$ cat config.mk
export PLATFORM = asap7
export DESIGN_NAME = tl_fsm_w_left
export DESIGN_NICKNAME = d
export VERILOG_FILES = /design/src/rtl/tl_fsm_w_left.sv
export SDC_FILE = /design/constraint.sdc
export NUM_CORES = 1
export LEC_CHECK = 0
export BUFFER_PORTS_ARGS = -buffer_cell BUFx2_ASAP7_75t_R
export CELL_PAD_IN_SITES_DETAIL_PLACEMENT = 0
export CELL_PAD_IN_SITES_GLOBAL_PLACEMENT = 1
export CORE_UTILIZATION = 45
export CORNER = BC
export CTS_CLUSTER_DIAMETER = 10
export DETAILED_ROUTE_END_ITERATION = 12
export PLACE_DENSITY_LB_ADDON = 0.1
export SYNTH_ARGS = -nofsm -noshare
export SYNTH_HDL_FRONTEND = slang
export SYNTH_HIERARCHICAL = 1
export SYNTH_MINIMUM_KEEP_SIZE = 0
export SYNTH_SLANG_ARGS = --single-unit
$ cat constraint.sdc
# times in ps, capacitances in fF
create_clock -name clk -period 660 [get_ports clk]
set_input_delay 66 -clock clk [delete_from_list [all_inputs] [get_ports clk]]
set_output_delay 66 -clock clk [all_outputs]
set_load 0.5 [all_outputs]
$ cat src/rtl/tl_fsm_w_left.sv
// Traffic-light state register and next-state logic with left-turn phases.
// Eight phases, dwell counter for green/yellow/left timing, and per-street left-request latches.

module tl_lreq_latch (
  input  logic clk,
  input  logic reset_n,
  input  logic set,
  input  logic clr,
  output logic lreq
);
  // Clear wins so a request seen in the cycle entering the left phase is absorbed by it.
  always_ff @(posedge clk) begin
    if (!reset_n)  lreq <= 1'b0;
    else if (clr)  lreq <= 1'b0;
    else if (set)  lreq <= 1'b1;
  end
endmodule

module tl_fsm_w_left #(
  parameter int GREEN_MIN  = 4,
  parameter int YELLOW_CYC = 2,
  parameter int LEFT_MAX   = 6
) (
  input  logic       clk,
  input  logic       reset_n,
  input  logic       Ta,
  input  logic       Tb,
  input  logic       Tal,
  input  logic       Tbl,
  output logic [2:0] q,
  output logic       chg
);
  localparam int NUM_DIRS = 2;
  localparam logic [7:0] GMIN_M1 = 8'(GREEN_MIN - 1);
  localparam logic [7:0] YCYC_M1 = 8'(YELLOW_CYC - 1);
  localparam logic [7:0] LMAX_M1 = 8'(LEFT_MAX - 1);

  typedef enum logic [2:0] {
    S0 = 3'b000,  // A green
    S1 = 3'b001,  // A yellow
    S2 = 3'b010,  // A left
    S3 = 3'b011,  // A left-yellow
    S4 = 3'b100,  // B green
    S5 = 3'b101,  // B yellow
    S6 = 3'b110,  // B left
    S7 = 3'b111   // B left-yellow
  } state_t;

  state_t              state, state_nxt;
  logic [7:0]          cnt;
  logic [NUM_DIRS-1:0] lreq, lreq_set, lreq_clr;

  assign lreq_set = {Tbl, Tal};
  assign lreq_clr = {(state_nxt == S6) && (state != S6),
                     (state_nxt == S2) && (state != S2)};

  for (genvar d = 0; d < NUM_DIRS; d++) begin : g_dir
    tl_lreq_latch u_lreq (
      .clk     (clk),
      .reset_n (reset_n),
      .set     (lreq_set[d]),
      .clr     (lreq_clr[d]),
      .lreq    (lreq[d])
    );
  end

  always_comb begin
    state_nxt = state;
    unique case (state)
      S0: if (cnt >= GMIN_M1 && !Ta)    state_nxt = S1;
      S1: if (cnt == YCYC_M1)           state_nxt = (lreq[0] | Tal) ? S2 : S4;
      S2: if (!Tal || cnt >= LMAX_M1)   state_nxt = S3;
      S3: if (cnt == YCYC_M1)           state_nxt = S4;
      S4: if (cnt >= GMIN_M1 && !Tb)    state_nxt = S5;
      S5: if (cnt == YCYC_M1)           state_nxt = (lreq[1] | Tbl) ? S6 : S0;
      S6: if (!Tbl || cnt >= LMAX_M1)   state_nxt = S7;
      S7: if (cnt == YCYC_M1)           state_nxt = S0;
      default:                          state_nxt = S0;
    endcase
  end

  // Dwell counter restarts on every state change and saturates so long greens never wrap.
  always_ff @(posedge clk) begin
    if (!reset_n) begin
      state <= S0;
      cnt   <= '0;
      chg   <= 1'b0;
    end else begin
      state <= state_nxt;
      chg   <= (state_nxt != state);
      if (state_nxt != state)  cnt <= '0;
      else if (cnt != 8'hFF)   cnt <= cnt + 8'd1;
    end
  end

  assign q = state;
endmodule

$ cat asap7_excerpts/config.mk
# Excerpt of asap7/config.mk
# The design's config.mk overrides what is set with ?=.
export DONT_USE_CELLS          = *x1p*_ASAP7* *xp*_ASAP7*
export DONT_USE_CELLS          += SDF* ICG*
export IO_PLACER_H             ?= M4
export IO_PLACER_V             ?= M5
export PLACE_DENSITY ?= 0.60
export MIN_ROUTING_LAYER       ?= M2
export MIN_CLK_ROUTING_LAYER   ?= M4
export MAX_ROUTING_LAYER       ?= M7
$ cat asap7_excerpts/tech.lef
# Excerpt of asap7/lef/asap7_tech_1x_201209.lef
LAYER M1
  TYPE ROUTING ;
  DIRECTION VERTICAL ;
  PITCH 0.036 ;
  WIDTH 0.018 ;
END M1
LAYER M2
  TYPE ROUTING ;
  DIRECTION HORIZONTAL ;
  WIDTH 0.018 ;
  PITCH 0.045 0.036 ;
END M2
LAYER M3
  TYPE ROUTING ;
  DIRECTION VERTICAL ;
  PITCH 0.036 ;
  WIDTH 0.018 ;
END M3
LAYER M4
  TYPE ROUTING ;
  DIRECTION HORIZONTAL ;
  PITCH 0.048 ;
  WIDTH 0.024 ;
END M4
LAYER M5
  TYPE ROUTING ;
  DIRECTION VERTICAL ;
  PITCH 0.048 ;
  WIDTH 0.024 ;
END M5
LAYER M6
  TYPE ROUTING ;
  DIRECTION HORIZONTAL ;
  PITCH 0.064 ;
  WIDTH 0.032 ;
END M6
LAYER M7
  TYPE ROUTING ;
  DIRECTION VERTICAL ;
  PITCH 0.064 ;
  WIDTH 0.032 ;
  TYPE ROUTING ;
  DIRECTION VERTICAL ;
END M7
# Excerpt of asap7/lef/asap7sc7p5t_28_R_1x_220121a.lef
SITE asap7sc7p5t
  CLASS CORE ;
  SIZE 0.054 BY 0.270 ;
END asap7sc7p5t
$ cat asap7_excerpts/setRC.tcl
# Excerpt of asap7/setRC.tcl
# Resistance in kohm and capacitance in fF, per um of wire. Final timing uses extracted values instead.
set_layer_rc -layer M2 -resistance 4.62311E-02 -capacitance 1.84542E-01
set_layer_rc -layer M3 -resistance 3.63251E-02 -capacitance 1.53955E-01
set_layer_rc -layer M4 -resistance 2.03083E-02 -capacitance 1.89434E-01
set_layer_rc -layer M5 -resistance 1.93005E-02 -capacitance 1.71593E-01
set_layer_rc -layer M6 -resistance 1.18619E-02 -capacitance 1.76146E-01
set_layer_rc -layer M7 -resistance 1.25311E-02 -capacitance 1.47030E-01
set_wire_rc -signal -resistance 3.23151E-02 -capacitance 1.73323E-01
set_wire_rc -clock -resistance 5.13971E-02 -capacitance 1.44549E-01
$ cat asap7_excerpts/cells.lib
/* An excerpt, not the whole library; the values are those that the flow read. Cells: for some kinds
   of gate, the type with the most instances after synthesis of the first run. Some cells of the
   worst setup path after layout of the first run are included. Delay tables are given for some arcs
   of that path, cut to the rows and columns near its slews and loads. Where several tables fit an
   arc's edges, the slowest sets its delay; tables that set no delay on this path are left out. All
   files have the units and conditions of the first. Other cells, attributes and tables are omitted.
   */
/* asap7/lib/NLDM/asap7sc7p5t_AO_RVT_FF_nldm_211120.lib.gz */
library (asap7sc7p5t_AO_RVT_FF_nldm_211120) {
  delay_model : table_lookup;
  capacitive_load_unit (1,ff);
  leakage_power_unit : "1pW";
  time_unit : "1ps";
  voltage_unit : "1V";
  nom_temperature : 0;
  nom_voltage : 0.77;
  operating_conditions (PVT_0P77V_0C) {
    process : 1;
    temperature : 0;
    voltage : 0.77;
  }
  lu_table_template (delay_template_7x7_x1) {
    variable_1 : input_net_transition;
    variable_2 : total_output_net_capacitance;
  }
  cell (AO21x2_ASAP7_75t_R) {
    area : 0.10206;
    pin (Y) {
      direction : output;
      function : "(A1 * A2) + (B)";
      timing () {
        related_pin : "B";
        timing_sense : positive_unate;
        timing_type : combinational;
        when : "(!A1 * A2)";
        cell_rise (delay_template_7x7_x1) {
          index_1 ("10, 20");
          index_2 ("1.44, 2.88");
          values ( \
            "13.3961, 15.6574", \
            "15.9764, 18.2653" \
          );
        }
      }
    }
    pin (A1) {
      direction : input;
      capacitance : 0.619635;
    }
    pin (A2) {
      direction : input;
      capacitance : 0.635558;
    }
    pin (B) {
      direction : input;
      capacitance : 0.635811;
    }
  }
}
/* asap7/lib/NLDM/asap7sc7p5t_INVBUF_RVT_FF_nldm_220122.lib.gz */
library (asap7sc7p5t_INVBUF_RVT_FF_nldm_211120) {
  lu_table_template (delay_template_7x7_x1) {
    variable_1 : input_net_transition;
    variable_2 : total_output_net_capacitance;
  }
  cell (INVx1_ASAP7_75t_R) {
    area : 0.04374;
    leakage_power () {
      value : 32.6162;
    }
    pin (Y) {
      direction : output;
      function : "!A";
      timing () {
        related_pin : "A";
        timing_sense : negative_unate;
        timing_type : combinational;
        cell_fall (delay_template_7x7_x1) {
          index_1 ("5, 10, 20");
          index_2 ("0.72, 1.44");
          values ( \
            "4.69356, 6.37879", \
            "5.91043, 7.93671", \
            "7.4414, 10.1602" \
          );
        }
      }
    }
    pin (A) {
      direction : input;
      capacitance : 0.683716;
    }
  }
}
/* asap7/lib/NLDM/asap7sc7p5t_OA_RVT_FF_nldm_211120.lib.gz */
library (asap7sc7p5t_OA_RVT_FF_nldm_211120) {
  lu_table_template (delay_template_7x7_x1) {
    variable_1 : input_net_transition;
    variable_2 : total_output_net_capacitance;
  }
  cell (OA211x2_ASAP7_75t_R) {
    area : 0.11664;
    leakage_power () {
      value : 109.87;
    }
    pin (Y) {
      direction : output;
      function : "(A1 * B * C) + (A2 * B * C)";
      timing () {
        related_pin : "B";
        timing_sense : positive_unate;
        timing_type : combinational;
        when : "(A1 * A2 * C)";
        cell_fall (delay_template_7x7_x1) {
          index_1 ("5, 10");
          index_2 ("1.44, 2.88");
          values ( \
            "25.5709, 28.4498", \
            "27.1545, 30.0301" \
          );
        }
      }
    }
    pin (A1) {
      direction : input;
      capacitance : 0.541166;
    }
    pin (A2) {
      direction : input;
      capacitance : 0.570419;
    }
    pin (B) {
      direction : input;
      capacitance : 0.437017;
    }
    pin (C) {
      direction : input;
      capacitance : 0.447261;
    }
  }
}
/* asap7/lib/NLDM/asap7sc7p5t_SIMPLE_RVT_FF_nldm_211120.lib.gz */
library (asap7sc7p5t_SIMPLE_RVT_FF_nldm_250407) {
  lu_table_template (delay_template_7x7) {
    variable_1 : input_net_transition;
    variable_2 : total_output_net_capacitance;
  }
  cell (AND4x1_ASAP7_75t_R) {
    area : 0.10206;
    pin (Y) {
      direction : output;
      function : "(A * B * C * D)";
      timing () {
        related_pin : "B";
        timing_sense : positive_unate;
        timing_type : combinational;
        cell_rise (delay_template_7x7) {
          index_1 ("20, 40");
          index_2 ("0.72, 1.44");
          values ( \
            "23.2168, 26.0965", \
            "26.3191, 29.2817" \
          );
        }
      }
    }
    pin (A) {
      direction : input;
      capacitance : 0.65759;
    }
    pin (B) {
      direction : input;
      capacitance : 0.613859;
    }
    pin (C) {
      direction : input;
      capacitance : 0.612111;
    }
    pin (D) {
      direction : input;
      capacitance : 0.630056;
    }
  }
  cell (AND4x2_ASAP7_75t_R) {
    area : 0.11664;
    pin (Y) {
      direction : output;
      function : "(A * B * C * D)";
      timing () {
        related_pin : "D";
        timing_sense : positive_unate;
        timing_type : combinational;
        cell_rise (delay_template_7x7) {
          index_1 ("10, 20");
          index_2 ("1.44, 2.88");
          values ( \
            "26.9154, 30.1883", \
            "27.9629, 31.232" \
          );
        }
      }
    }
    pin (A) {
      direction : input;
      capacitance : 0.656848;
    }
    pin (B) {
      direction : input;
      capacitance : 0.613642;
    }
    pin (C) {
      direction : input;
      capacitance : 0.611367;
    }
    pin (D) {
      direction : input;
      capacitance : 0.629098;
    }
  }
  cell (NAND2x1_ASAP7_75t_R) {
    area : 0.08748;
    cell_leakage_power : 73.0228;
    leakage_power () {
      value : 73.0228;
    }
    pin (Y) {
      direction : output;
      function : "(!A) + (!B)";
    }
    pin (A) {
      direction : input;
      capacitance : 1.07898;
    }
    pin (B) {
      direction : input;
      capacitance : 1.08055;
    }
  }
  cell (NOR2x1_ASAP7_75t_R) {
    area : 0.08748;
    cell_leakage_power : 45.8729;
    leakage_power () {
      value : 45.8729;
    }
    pin (Y) {
      direction : output;
      function : "(!A * !B)";
    }
    pin (A) {
      direction : input;
      capacitance : 1.08944;
    }
    pin (B) {
      direction : input;
      capacitance : 1.10419;
    }
  }
}
/* asap7/lib/NLDM/asap7sc7p5t_SEQ_RVT_FF_nldm_220123.lib */
library (asap7sc7p5t_SEQ_RVT_FF_nldm_220123) {
  lu_table_template (delay_template_7x7) {
    variable_1 : input_net_transition;
    variable_2 : total_output_net_capacitance;
  }
  cell (DFFHQNx1_ASAP7_75t_R) {
    area : 0.2916;
    leakage_power () {
      value : 150.698;
    }
    pin (QN) {
      direction : output;
      function : "IQN";
      timing () {
        related_pin : "CLK";
        timing_sense : non_unate;
        timing_type : rising_edge;
        cell_rise (delay_template_7x7) {
          index_1 ("10, 20, 40");
          index_2 ("2.88, 5.76, 11.52");
          values ( \
            "44.0722, 53.2093, 69.1807", \
            "46.6707, 55.7888, 71.7458", \
            "50.3807, 59.4977, 75.4545" \
          );
        }
      }
    }
    pin (CLK) {
      direction : input;
      capacitance : 0.52201;
    }
    pin (D) {
      direction : input;
      capacitance : 0.62135;
    }
    ff (IQN,IQNN) {
      clocked_on : "CLK";
      next_state : "!D";
    }
  }
}
======== Use of the excerpt's cells after synthesis of the first run ========
instances and area
  cell type         number  area (um^2)
  DFFHQNx1          14      4.082
  INVx1             9       0.394
  NAND2x1           7       0.612
  NOR2x1            6       0.525
  OA211x2           5       0.583
  AND4x1            4       0.408
  AND4x2            3       0.350
  AO21x2            1       0.102
  other types (22)  50      5.701
  all cells         99      12.758

======== Slew, load and delay along the final worst setup path of the first run ========
Loads are pin plus wire capacitance. Wire resistance can move a delay away from a plain table lookup.
launch
  kind .................................... reg2reg
  clock arrival at the launching flip-flop .. 30.4 ps
arcs
  cell type  pins     edge in and out  input wire delay (ps)  slew at the input (ps)  fanout  load (fF)  cell delay (ps)
  DFFHQNx1   CLK->QN  rise->rise       0.0                    17.4                    5       4.68       51.6
  AND5x2     E->Y     rise->rise       0.3                    37.3                    5       4.79       37.8
  AND5x2     E->Y     rise->rise       0.3                    22.4                    5       5.10       36.9
  AND4x1     B->Y     rise->rise       0.6                    23.8                    1       0.74       23.9
  AO21x2     B->Y     rise->rise       0.1                    11.0                    3       2.05       14.6
  AND4x2     D->Y     rise->rise       0.1                    10.5                    1       0.93       25.8
  INVx1      A->Y     rise->fall       0.1                    10.1                    1       0.49       5.3
  OA211x2    B->Y     fall->fall       0.0                    5.4                     1       0.86       24.5
at the end point
  data arrival time ....................... 252.3 ps
  required time ........................... 690.6 ps
  path slack .............................. 438.3 ps

==> impl.org, run 1 <==
** Route
- Total routed wirelength :: 217 microns
- In the routed design, unresolved DRC markers number 0.
- The first routing iteration left 21 violations.
- Dividing the detail-routed wire length by the instance count gives 1.50 microns.
- In this run the remaining antenna-violating nets after routing total 0.
- Vias/cell :: 6.02
- For this run, the detailed router's first-pass iteration total came to 2.
- Vias after detailed routing :: 873

** Floorplanning
- Measured along the y axis, the die boundary spans 7.32 microns.
- Die area :: 53.6 sq um
- Core region area :: 27.1 sq um
- Site row count :: 19
- The floorplan step set the die width to 7.32 microns.
- For this design the top-level I/O count stands at 10.
- The initial utilization of the core area, before any placement, comes to 0.470.

** Timing
- Final-report hold violation count :: 0
- The clock arrives with 2.07 ps of skew.
- Dividing the final minimum period by the clock period gives 0.336.
- Setup violations, final :: 0
- Measured against its own limit, the worst slew margin works out to 0.841.
- Timing would allow up to 4.51 GHz.
- For the pin with the worst max-slew slack, the measured transition is 51.0 ps.
- After layout, the minimum clock period comes to 222 ps.
- Setup slack on the critical path of the routed design comes to 438 ps.
- Setup total negative slack on the finished layout was measured at 0 ps.
- Unrepaired setup endpoints after global routing :: false
- The max-slew violation total from the final report was 0.

** Global routing
- Via count of the first global-routing pass :: 866
- Entering global routing, the biggest net connects 10 pins.
- The total overflow left after global routing is 0.
- For this run, the total global-route usage over all layers was measured as 0.0556.
- First-pass GRT wire length :: 367 microns

** Placement
- Half-perimeter wire length after placement :: 170 microns
- Worst setup slack before clock tree synthesis :: 433 ps
- Buffers on Ports :: 9
- At the end of routability-driven placement, the weighted congestion stood at 0.484.

** CTS
- Clk slew on worst S/H paths :: 18 ps
- The tree is rooted in a BUFx2.
- Number of gates resized after CTS :: 0
- TritonCTS built the clock tree.
- Worst-Skew Late Latency :: 31 ps
- Buffers added to address setup during post-CTS repair amount to 0.
- No sink is reached through more buffers than the 2 on the longest clock path.
- Hold-fix buffer count after cts :: 0
- In this run the number of H-tree levels came out at 1.
- TritonCTS Sinks :: 14
- Buffers inserted during clock tree synthesis total 3.

** Layout
- Leaving out fill and tap cells, the most frequent cell in the layout is DFFHQNx1.
- Most frequent cells in the layout :: DFFHQNx1 (14), BUFx2 (12), INVx1 (9), NAND2x1 (7), NOR2x1 (6)
- The repair_antennas step left the layout with diodes totalling 0.
- Relative to the synthesized area, the layout overhead comes to 12.8%.
- Post-layout net count :: 115
- Share of post-route cells with drive strength above 1 :: 0.458

** Job
- Total of max-cap violations :: 0

** Critical path
- Data arrives at the worst endpoint at 252 ps.
- Endpoint kind of the worst setup timing path :: flip-flop
- Worst reg-to-reg path cell count :: 7
- Along the worst path, the maximum fanout reaches 5.
- Path type of the worst setup path :: flip-flop to flip-flop
- STA puts the critical path data required time at 691 ps.
- The worst setup path is launched from a flip-flop.

** Synth
- Dividing the synthesized area by the synthesized cell count gives 0.129 sq um.
- Yosys printed 34 warnings.
- By area the synthesized netlist is led by DFFHQNx1 (32%), AO31x2 (5.5%), NAND2x1 (4.8%).
- DFFHQNx1 takes more of the synthesized area than any other cell.
- Fraction of synthesized cell area taken by the top area cell type :: 0.320
- FF+latch count, synth :: 14
- Of the synthesized area, sequential elements account for 0.320.
- The synthesized netlist occupies a cell area of 12.8 sq um.
- Number of instances in the synthesized netlist :: 99
- In this run, distinct cell masters in the synthesized netlist total 30.
- Synthesized netlist net count :: 105

** Worst hold path
- Class of the worst hold path :: input port to flip-flop
- Along the worst hold path, the cell count comes to 2.

** Power and ir drop
- Peak supply drop :: 2310 uV
- In this run the power density over the cells is 6240 nW/um^2.
- Static leakage power :: 8.86 nW

** Outcome
- The flow ran to the end, and the final reports show no timing, DRC or antenna violations.
power by group:
group / internal (mW) / leakage [nW] / switching [mW]
registers: 0.0379 / 2.28 / 0.00634
clock network: 0.00619 / 0.130 / 0.00997
logic: 0.0148 / 6.45 / 0.0147
worst max-delay path, stage by stage, from the launching register on:
cell	delay, ps
DFFHQNx1	52
AND5x2	38
AND5x2	37
AND4x1	24
AO21x2	15
AND4x2	26
INVx1	5
OA211x2	25
metal layers:
| metal | share of wire | global-route usage | wire length (microns) |
|---|---|---|---|
| M7 | 0 | 0 | 0 |
| M6 | 0 | 0 | 0 |
| M5 | 0.023 | 0.0189 | 5 |
| M4 | 0.078 | 0.0225 | 17 |
| M3 | 0.47 | 0.107 | 101 |
| M2 | 0.43 | 0.125 | 93 |
Yosys cell counts:
master / count
AND2x2: 4
AND3x1: 4
AND4x1: 4
AND4x2: 3
AND5x2: 2
AO211x2: 1
AO21x1: 4
AO21x2: 1
AO31x2: 3
AO32x1: 1
AOI21x1: 2
AOI22x1: 1
BUFx2: 1
BUFx3: 2
BUFx4: 1
DFFHQNx1: 14
INVx1: 9
INVx2: 3
INVx3: 2
NAND2x1: 7
NOR2x1: 6
OA211x2: 5
OA21x2: 2
OAI21x1: 1
OR2x2: 4
OR3x1: 4
OR3x2: 4
OR4x1: 1
OR4x2: 1
XOR2x2: 2
metrics by stage:
stage,total power [mW],cell area [sq um],utilization,hold slack (ps),cells
global route,0.0932,14.4,0.530,52.2,145
finish,0.0899,14.4,0.530,53.5,145
detailed placement,0.0751,14.2,0.522,53.2,142
floorplan,0.0727,12.8,-,51.1,99
global placement,0.0748,14.2,0.522,53.0,142
CTS,0.0907,14.4,0.530,53.3,145
state kept, by name (all words and copies together), names as in the netlist:
| name | flops |
|---|---|
| q | 3 |
| g_dir.u_lreq/lreq | 2 |
| cnt | 8 |
| chg | 1 |
final timing paths:
check | start | to | slack [ps]
max | cnt[7] | g_dir[1].u_lreq/lreq | 438
min reg2reg | cnt[6] | cnt[6] | 54
min | reset_n | q[2] | 53
max reg2reg | cnt[7] | g_dir[1].u_lreq/lreq | 438
cell type report:
type                       count  area [sq um]
inverter                      14         0.714
fill                         159          12.8
clock buffer                   3         0.219
tap                           38          1.11
multi-input combinational     67          7.61
sequential                    14          4.08
timing repair buffer           9         0.656
cells by family (layout without fill, tap and decap cells):
family	Yosys count	after routing	share of synthesized area
AND/OR/NAND/NOR	44	44	0.353
flip-flops	14	14	0.320
buffers and inverters	18	26	0.0834
AO/OA/AOI/OAI	21	21	0.218
XOR/XNOR	2	2	0.0251
Note: power is estimated with default switching activity, not from simulation.
==> run 2, diff against run 1 <==
Settings changed: CORE_UTILIZATION 45 to 41.
Clock period 660 ps to 180 ps, I/O delays scaled along.
==> run 2 against run 1 <==
Against the previous run: the flow now finishes with violations (negative setup slack); die area up 7.1%; combinational power rose to 6.0 times the previous value; non-clock buffer count up 32; clock skew up 0.31 ps; via count up 17%.
==> impl.org, run 2 (synthesized netlist as in run 1, its figures left out) <==
** Layout
- The register with the most flip-flops in the layout has 8 of them.
- Post-layout net count :: 148
- In the final layout, the share of cells above drive strength 1 is 0.593.
- Core utilization of the finished layout :: 0.590
- The library cells used most frequently in the layout, excluding fill and tap cells, are BUFx3 (31), DFFHQNx1 (13), BUFx2 (12), INVx1 (9), NAND2x1 (7).
- # diodes :: 0
- Leaving out fill and tap cells, the most frequent cell in the layout is BUFx3.
- Non-filler cells in the finished layout :: 180
- From synthesis to final layout, the design area changed by 37.6%.
- More flip-flops sit in one register than any other, and that register is cnt.
- Counting the fill cells in the layout gives 157.

** Floorplanning
- Die area :: 57.4 sq um
- The die is 7.58 microns tall.
- Starting density of the core :: 0.429
- In this run the standard cell core region covers 29.7 sq um.
- Die width :: 7.58 microns
- In this run the count of I/O pins placed on the die edge is 10.
- Site row count :: 20

** Critical path
- Family with the most delay on the worst path :: simple AND/OR/NAND/NOR gates
- STA puts the critical path data required time at 211 ps.
- Walking the worst path, the cells encountered are AND5x2 > AND5x2 > AND4x1 > AO21x2 > AND4x2 > INVx1 > OA211x2.
- Logic depth of the worst setup path including buffers :: 7
- Critical Path Most Common Cell :: AND5x2
- STA classifies the critical path startpoint as a flip-flop.
- Longest individual stage delay on the worst path :: 43 ps
- Total buffers and inverters traversed by the critical path :: 1
- For the worst flop-to-flop path, the logic depth is 7.
- The critical path in this run is classified as flip-flop to flip-flop.
- Critical-path cell with the highest stage delay :: DFFHQNx1
- Of all nets on the critical path, the largest fanout is 5.
- At the worst endpoint, the arrival time is 231 ps.
- The worst setup path is captured at a flip-flop.

** CTS
- TritonCTS Sinks :: 14
- Worst-Skew Late Latency :: 31 ps
- Worst-case clock buffer depth :: 2
- The number of clock buffers added by TritonCTS is 3.
- CTS tree :: done
- Max H-tree Level :: 1
- Clk slew on worst S/H paths :: 19 ps
- Root buf cell :: BUFx2

** Timing
- Number of pins with negative max-slew slack in the final report :: 0
- Timing would allow up to 5.00 GHz.
- Measured against its own limit, the worst slew margin works out to 0.880.
- Setup slack on the critical path of the routed design comes to -20.0 ps.
- Setup TNS :: -112 ps
- Setup violations, final :: 11
- Unrepaired setup endpoints after global routing :: true
- Transition at the pin with the smallest max-transition slack :: 38.4 ps
- In the finished design, the share of the clock period the worst path needs comes to 1.11.
- Setup skew after layout :: 2.38 ps
- Subtracting the final worst setup slack from the clock period gives 200 ps.
- Final-report hold violation count :: 0

** Power and ir drop
- Of the total power, registers draw 0.397.
- Proportion of power drawn by combinational gates :: 0.448
- The internal portion of the total power is 0.259 mW.
- Peak supply drop :: 10800 uV
- The analysis attributes to cell leakage a power of 13.1 nW.
- Power spread over the standard cell area amounts to 22200 nW/um^2.
- Total power :: 0.390 mW
- Switching power total :: 0.131 mW
- Switching part of the total power :: 0.336
- Clock network power share :: 0.155

** Route
- Drt first-iter violations :: 19
- Once detail routing completed, the nets flagged for antenna violations numbered 0.
- Detail Route M4 WL :: 18 microns
- For this block, the routed nets add up to 257 microns of wire.
- Detailed-routing iteration count for the pre-antenna-repair pass :: 2
- The routed design uses 122 microns of M3 wire.
- The final route contains 1025 vias.
- For this block, wires on M2 add up to 112 microns.
- Wire per inst :: 1.43 microns
- Vias/cell :: 5.69
- In the routed design, unresolved DRC markers number 0.

** Global routing
- Summed over all layers, the global routing overflow is 0.
- The via count of the first global-routing pass is 982.
- First-pass GRT wire length :: 438 microns
- Entering global routing, the biggest net connects 8 pins.
- Overall routing resource usage :: 0.0580

** Placement
- Worst setup slack before clock tree synthesis :: -27.1 ps
- Inst Count DP :: 173
- The congestion estimate from routability-driven global placement came to 0.483.
- Once detailed placement completed, the half-perimeter wirelength came to 195 microns.
- Buffers on Ports :: 9

** Job
- Total of max-cap violations :: 0

** Worst hold path
- Class of the worst hold path :: input port to flip-flop
- Depth of the worst hold-timing path :: 2

** Outcome
- Violations in the final reports :: negative setup slack
- The flow ran to the end, but the final reports show violations.
run 2: changes by cell type in the layout (fill, tap and decap cells not counted):
cell,previous run,this run
BUFx3,0,31
AO31x2,3,4
BUFx6f,0,1
DFFHQNx1,14,13
DFFHQNx2,0,1
run 2: cell type report:
type                    instances  area (sq um)  area share
multi-input cells              68          7.84       0.447
flip-flops and latches         14          4.10       0.233
repair buffers                 41          3.51       0.200
well taps                      40          1.17      0.0664
inverters                      14         0.714      0.0407
clock buffers                   3         0.219      0.0125
run 2: repair_timing:
| action | CTS | global route |
|---|---|---|
| gates resized for setup | 1 | 0 |
| setup buffers | 3 | 0 |
| endpoints found under the hold margin | 0 | 0 |
| pin swaps | 14 | 1 |
| endpoints found under the setup margin | 10 | 11 |
| gates cloned | 1 | 0 |
| hold buffers | 0 | 0 |
run 2: stage by stage:
stage	cell area [sq um]	hold slack, ps
final	17.6	4.10
after global routing	17.6	4.28
after CTS	17.6	4.14
after detailed placement	16.8	39.6
after global placement	16.8	40.0
after floorplan	12.8	20.2
run 2: power groups by stage:
stage,Combinational [mW],Sequential [mW],Clock (mW)
global placement,0.156,0.159,0
floorplan,0.117,0.149,0
CTS,0.176,0.155,0.0603
detailed placement,0.157,0.159,0
finish,0.175,0.155,0.0604
global route,0.182,0.156,0.0637
run 2: final timing paths:
path	start	to	slack, ps
worst max-delay path	cnt[7]	g_dir[1].u_lreq/lreq	-20
worst min-delay path	reset_n	q[1]	4
worst max register to register	cnt[7]	g_dir[1].u_lreq/lreq	-20
worst min register to register	g_dir[0].u_lreq/lreq	g_dir[0].u_lreq/lreq	55
run 2: metal layers:
layer / GRT usage / share of wire / vias up
M1: - / - / 433
M2: 0.137 / 0.44 / 539
M3: 0.113 / 0.47 / 46
M4: 0.0235 / 0.070 / 7
M5: 0.00801 / 0.016 / 0
M6: 0 / 0 / 0
M7: 0 / 0 / -
==> run 3, diff against run 2 <==
Settings changed: CORE_UTILIZATION 41 to 45.
Clock period 180 ps to 250 ps, I/O delays scaled along.
==> run 3 against run 2 <==
Against the previous run: the run now ends clean; cell count decreased by 18%; first-iteration DRC count is 32% higher; worst setup slack better by 49 ps; power down 36%; sequential share of layout area up 4.6 points; die area down 6.6%; cell area decreased by 17%; count of clock-buffer cells in the layout increased by 1; global-route usage is 0.48 points lower; largest power group is now registers.
==> impl.org, run 3 (synthesized netlist as in run 1, its figures left out) <==
** Layout
- The filler cells instantiated in the layout total 142.
- The register with the most flip-flops in the layout has 8 of them.
- The library cells used most frequently in the layout, excluding fill and tap cells, are DFFHQNx1 (14), BUFx2 (12), INVx1 (9), NAND2x1 (7), NOR2x1 (6).
- The library cell used most frequently in the layout, excluding fill and tap cells, is DFFHQNx1.
- At the end of the flow the core is filled with cells to 0.538.
- Non-filler cells in the finished layout :: 147
- Area of all sequential standard cells :: 4.08 sq um
- Largest register by flop count :: cnt
- Summing all multi-input logic gate instances after layout gives 7.61 sq um.
- Area delta synth->final :: 14.4%
- Share of post-route cells with drive strength above 1 :: 0.468
- Post-layout net count :: 116
- # diodes :: 0

** Placement
- OpenSTA, run right after detailed placement, puts the worst setup slack at 23.3 ps.
- Buffers placed on the I/O ports in this run total 9.
- RePlAce Congestion :: 0.485
- Inst Count DP :: 143
- Half-perimeter wire length after placement :: 158 microns

** Timing
- Setup TNS :: 0 ps
- The max-slew violation total from the final report came to 0.
- In this run the tightest slew margin relative to its limit is 0.840.
- Time the worst path needs with I/O delays and setup :: 221 ps
- Final-report hold violation count :: 0
- Dividing the final minimum period by the clock period gives 0.885.
- Clock skew on the completed layout was measured at 2.63 ps.
- Transition at the pin with the smallest max-transition slack :: 51.1 ps
- Setup violations, final :: 0
- Final setup margin :: 28.7 ps
- Max Clk Rate :: 4.52 GHz
- Setup repair after global routing left no endpoint under its margin.

** Route
- DRC Markers :: 0
- Detail Route M4 WL :: 16 microns
- Drt first-iter violations :: 25
- Wire per inst :: 1.40 microns
- Total routed wirelength :: 206 microns
- The detailed router placed 863 vias in this run.
- Wire length the detailed router placed on M2 :: 93 microns
- M3 WL post-DR :: 91 microns
- Vias/cell :: 5.87
- In this run the remaining antenna-violating nets after routing total 0.
- Detailed-routing iteration count for the pre-antenna-repair pass :: 2

** Worst hold path
- The min-delay analysis places its worst path in the category input port to flip-flop.

** Critical path
- Register-to-Register Setup Slack :: 29 ps
- Total buffers and inverters traversed by the critical path :: 1
- R2r startpoint :: cnt[6]
- Tracing the worst setup path back leads to its startpoint at cnt[6].
- Path type of the worst setup path :: flip-flop to flip-flop
- Critical Path, Cell by Cell :: AND5x2 > AND5x2 > AND4x1 > AO21x2 > AND4x2 > INVx1 > OA211x2
- Longest individual stage delay on the worst path :: 52 ps
- Family with the most delay on the worst path :: simple AND/OR/NAND/NOR gates
- Endpoint of the most critical setup path :: g_dir[1].u_lreq/lreq
- The worst setup path is captured at a flip-flop.
- STA classifies the critical path startpoint as a flip-flop.
- For the worst setup path, the data required time is 283 ps.
- Logic depth of the worst setup path including buffers :: 7
- Worst-path maximum fanout :: 5
- The largest individual stage delay along the critical path comes from the cell DFFHQNx1.
- Data arrives at the worst endpoint at 255 ps.
- Measured in cells, the most critical reg-to-reg path has a length of 7.
- In this run the critical register-to-register path is captured at g_dir[1].u_lreq/lreq.
- In this design, the critical path's most frequently occurring cell is AND5x2.

** CTS
- Post-CTS repair changed the size of 0 cells.
- In this run the number of H-tree levels came out at 1.
- CTS saw 14 sinks.
- Hold-fix buffer count after cts :: 0
- In this run, CTS created clock tree buffers numbering 3.
- CTS tree :: done
- Worst-Skew Late Latency :: 32 ps
- Worst-case clock buffer depth :: 2
- The cell sitting at the root of the clock tree is a BUFx2.
- Clk slew on worst S/H paths :: 21 ps
- Buffers added to address setup during post-CTS repair amount to 0.

** Floorplanning
- Die width :: 7.32 microns
- The region available for standard cell placement spans 27.1 sq um.
- Number of primary I/O pins :: 10
- Starting density of the core :: 0.470
- Die area :: 53.6 sq um
- Height of the die :: 7.32 microns
- Site row count :: 19

** Job
- Across the run, the number of max-cap violations was 0.

** Power and ir drop
- Summing internal, switching and leakage power gives 0.249 mW.
- The share of total power dissipated in the clock network is 0.220.
- Pint :: 0.165 mW
- The worst-case IR drop observed on VDD is 7860 uV.
- Of the total power, the share spent switching nets is 0.338.
- The analysis attributes to net switching a power of 0.0841 mW.
- Static leakage power :: 9.10 nW
- Part of the power in registers :: 0.468
- In this run the power density over the cells is 17100 nW/um^2.
- The share of total power dissipated in combinational logic is 0.312.

** Global routing
- First-pass GRT wire length :: 366 microns
- Largest net degree at the start of global routing :: 10
- For this run the aggregate overflow at the end of global routing stands at 0.
- Across every metal layer, demand over resource in global routing totals 0.0532.
- Via count of the first global-routing pass :: 824

** Outcome
- The flow ran to the end, and the final reports show no timing, DRC or antenna violations.
[run 3: layout make-up]
type / instances / area share
sequential: 14 / 0.280
timing repair buffer: 10 / 0.0509
multi-input combinational: 67 / 0.521
tap: 38 / 0.0759
clock buffer: 4 / 0.0230
inverter: 14 / 0.0490
[run 3: worst min-delay path by stage]
stage | from | depth (start not counted) | to | slack [ps]
global placement | reset_n | 2 | q[2] | 47
CTS | reset_n | 2 | q[1] | 11
detailed placement | reset_n | 2 | q[1] | 48
finish | reset_n | 2 | q[2] | 12
global route | reset_n | 2 | q[1] | 11
floorplan | reset_n | 1 | q[1] | 28
[run 3: worst reg2reg max path, stage delays in order (launching register included)]
cell	delay (ps)
DFFHQNx1	52
AND5x2	39
AND5x2	38
AND4x1	24
AO21x2	14
AND4x2	26
INVx1	5
OA211x2	25
[run 3: per-stage QoR]
step	area (sq um)	hold WS [ps]
floorplan	12.8	27.9
global placement	14.3	47.3
detailed placement	14.3	47.8
CTS	14.6	11.2
global route	14.6	11.4
finish	14.6	11.5
[run 3: power by group through the flow]
| stage | logic, mW | registers, mW | clock network, mW |
|---|---|---|---|
| final | 0.0776 | 0.116 | 0.0548 |
| after global routing | 0.0820 | 0.118 | 0.0577 |
| after CTS | 0.0781 | 0.117 | 0.0557 |
| after detailed placement | 0.0779 | 0.120 | 0 |
| after global placement | 0.0774 | 0.120 | 0 |
| after floorplan | 0.0843 | 0.108 | 0 |
[run 3: metal layers]
layer,part of all wire,global-route usage,up-vias
M7,0,0,-
M1,-,-,367
M5,0.019,0.0115,0
M4,0.078,0.0217,5
M2,0.45,0.132,462
M3,0.44,0.0956,29
M6,0,0,0
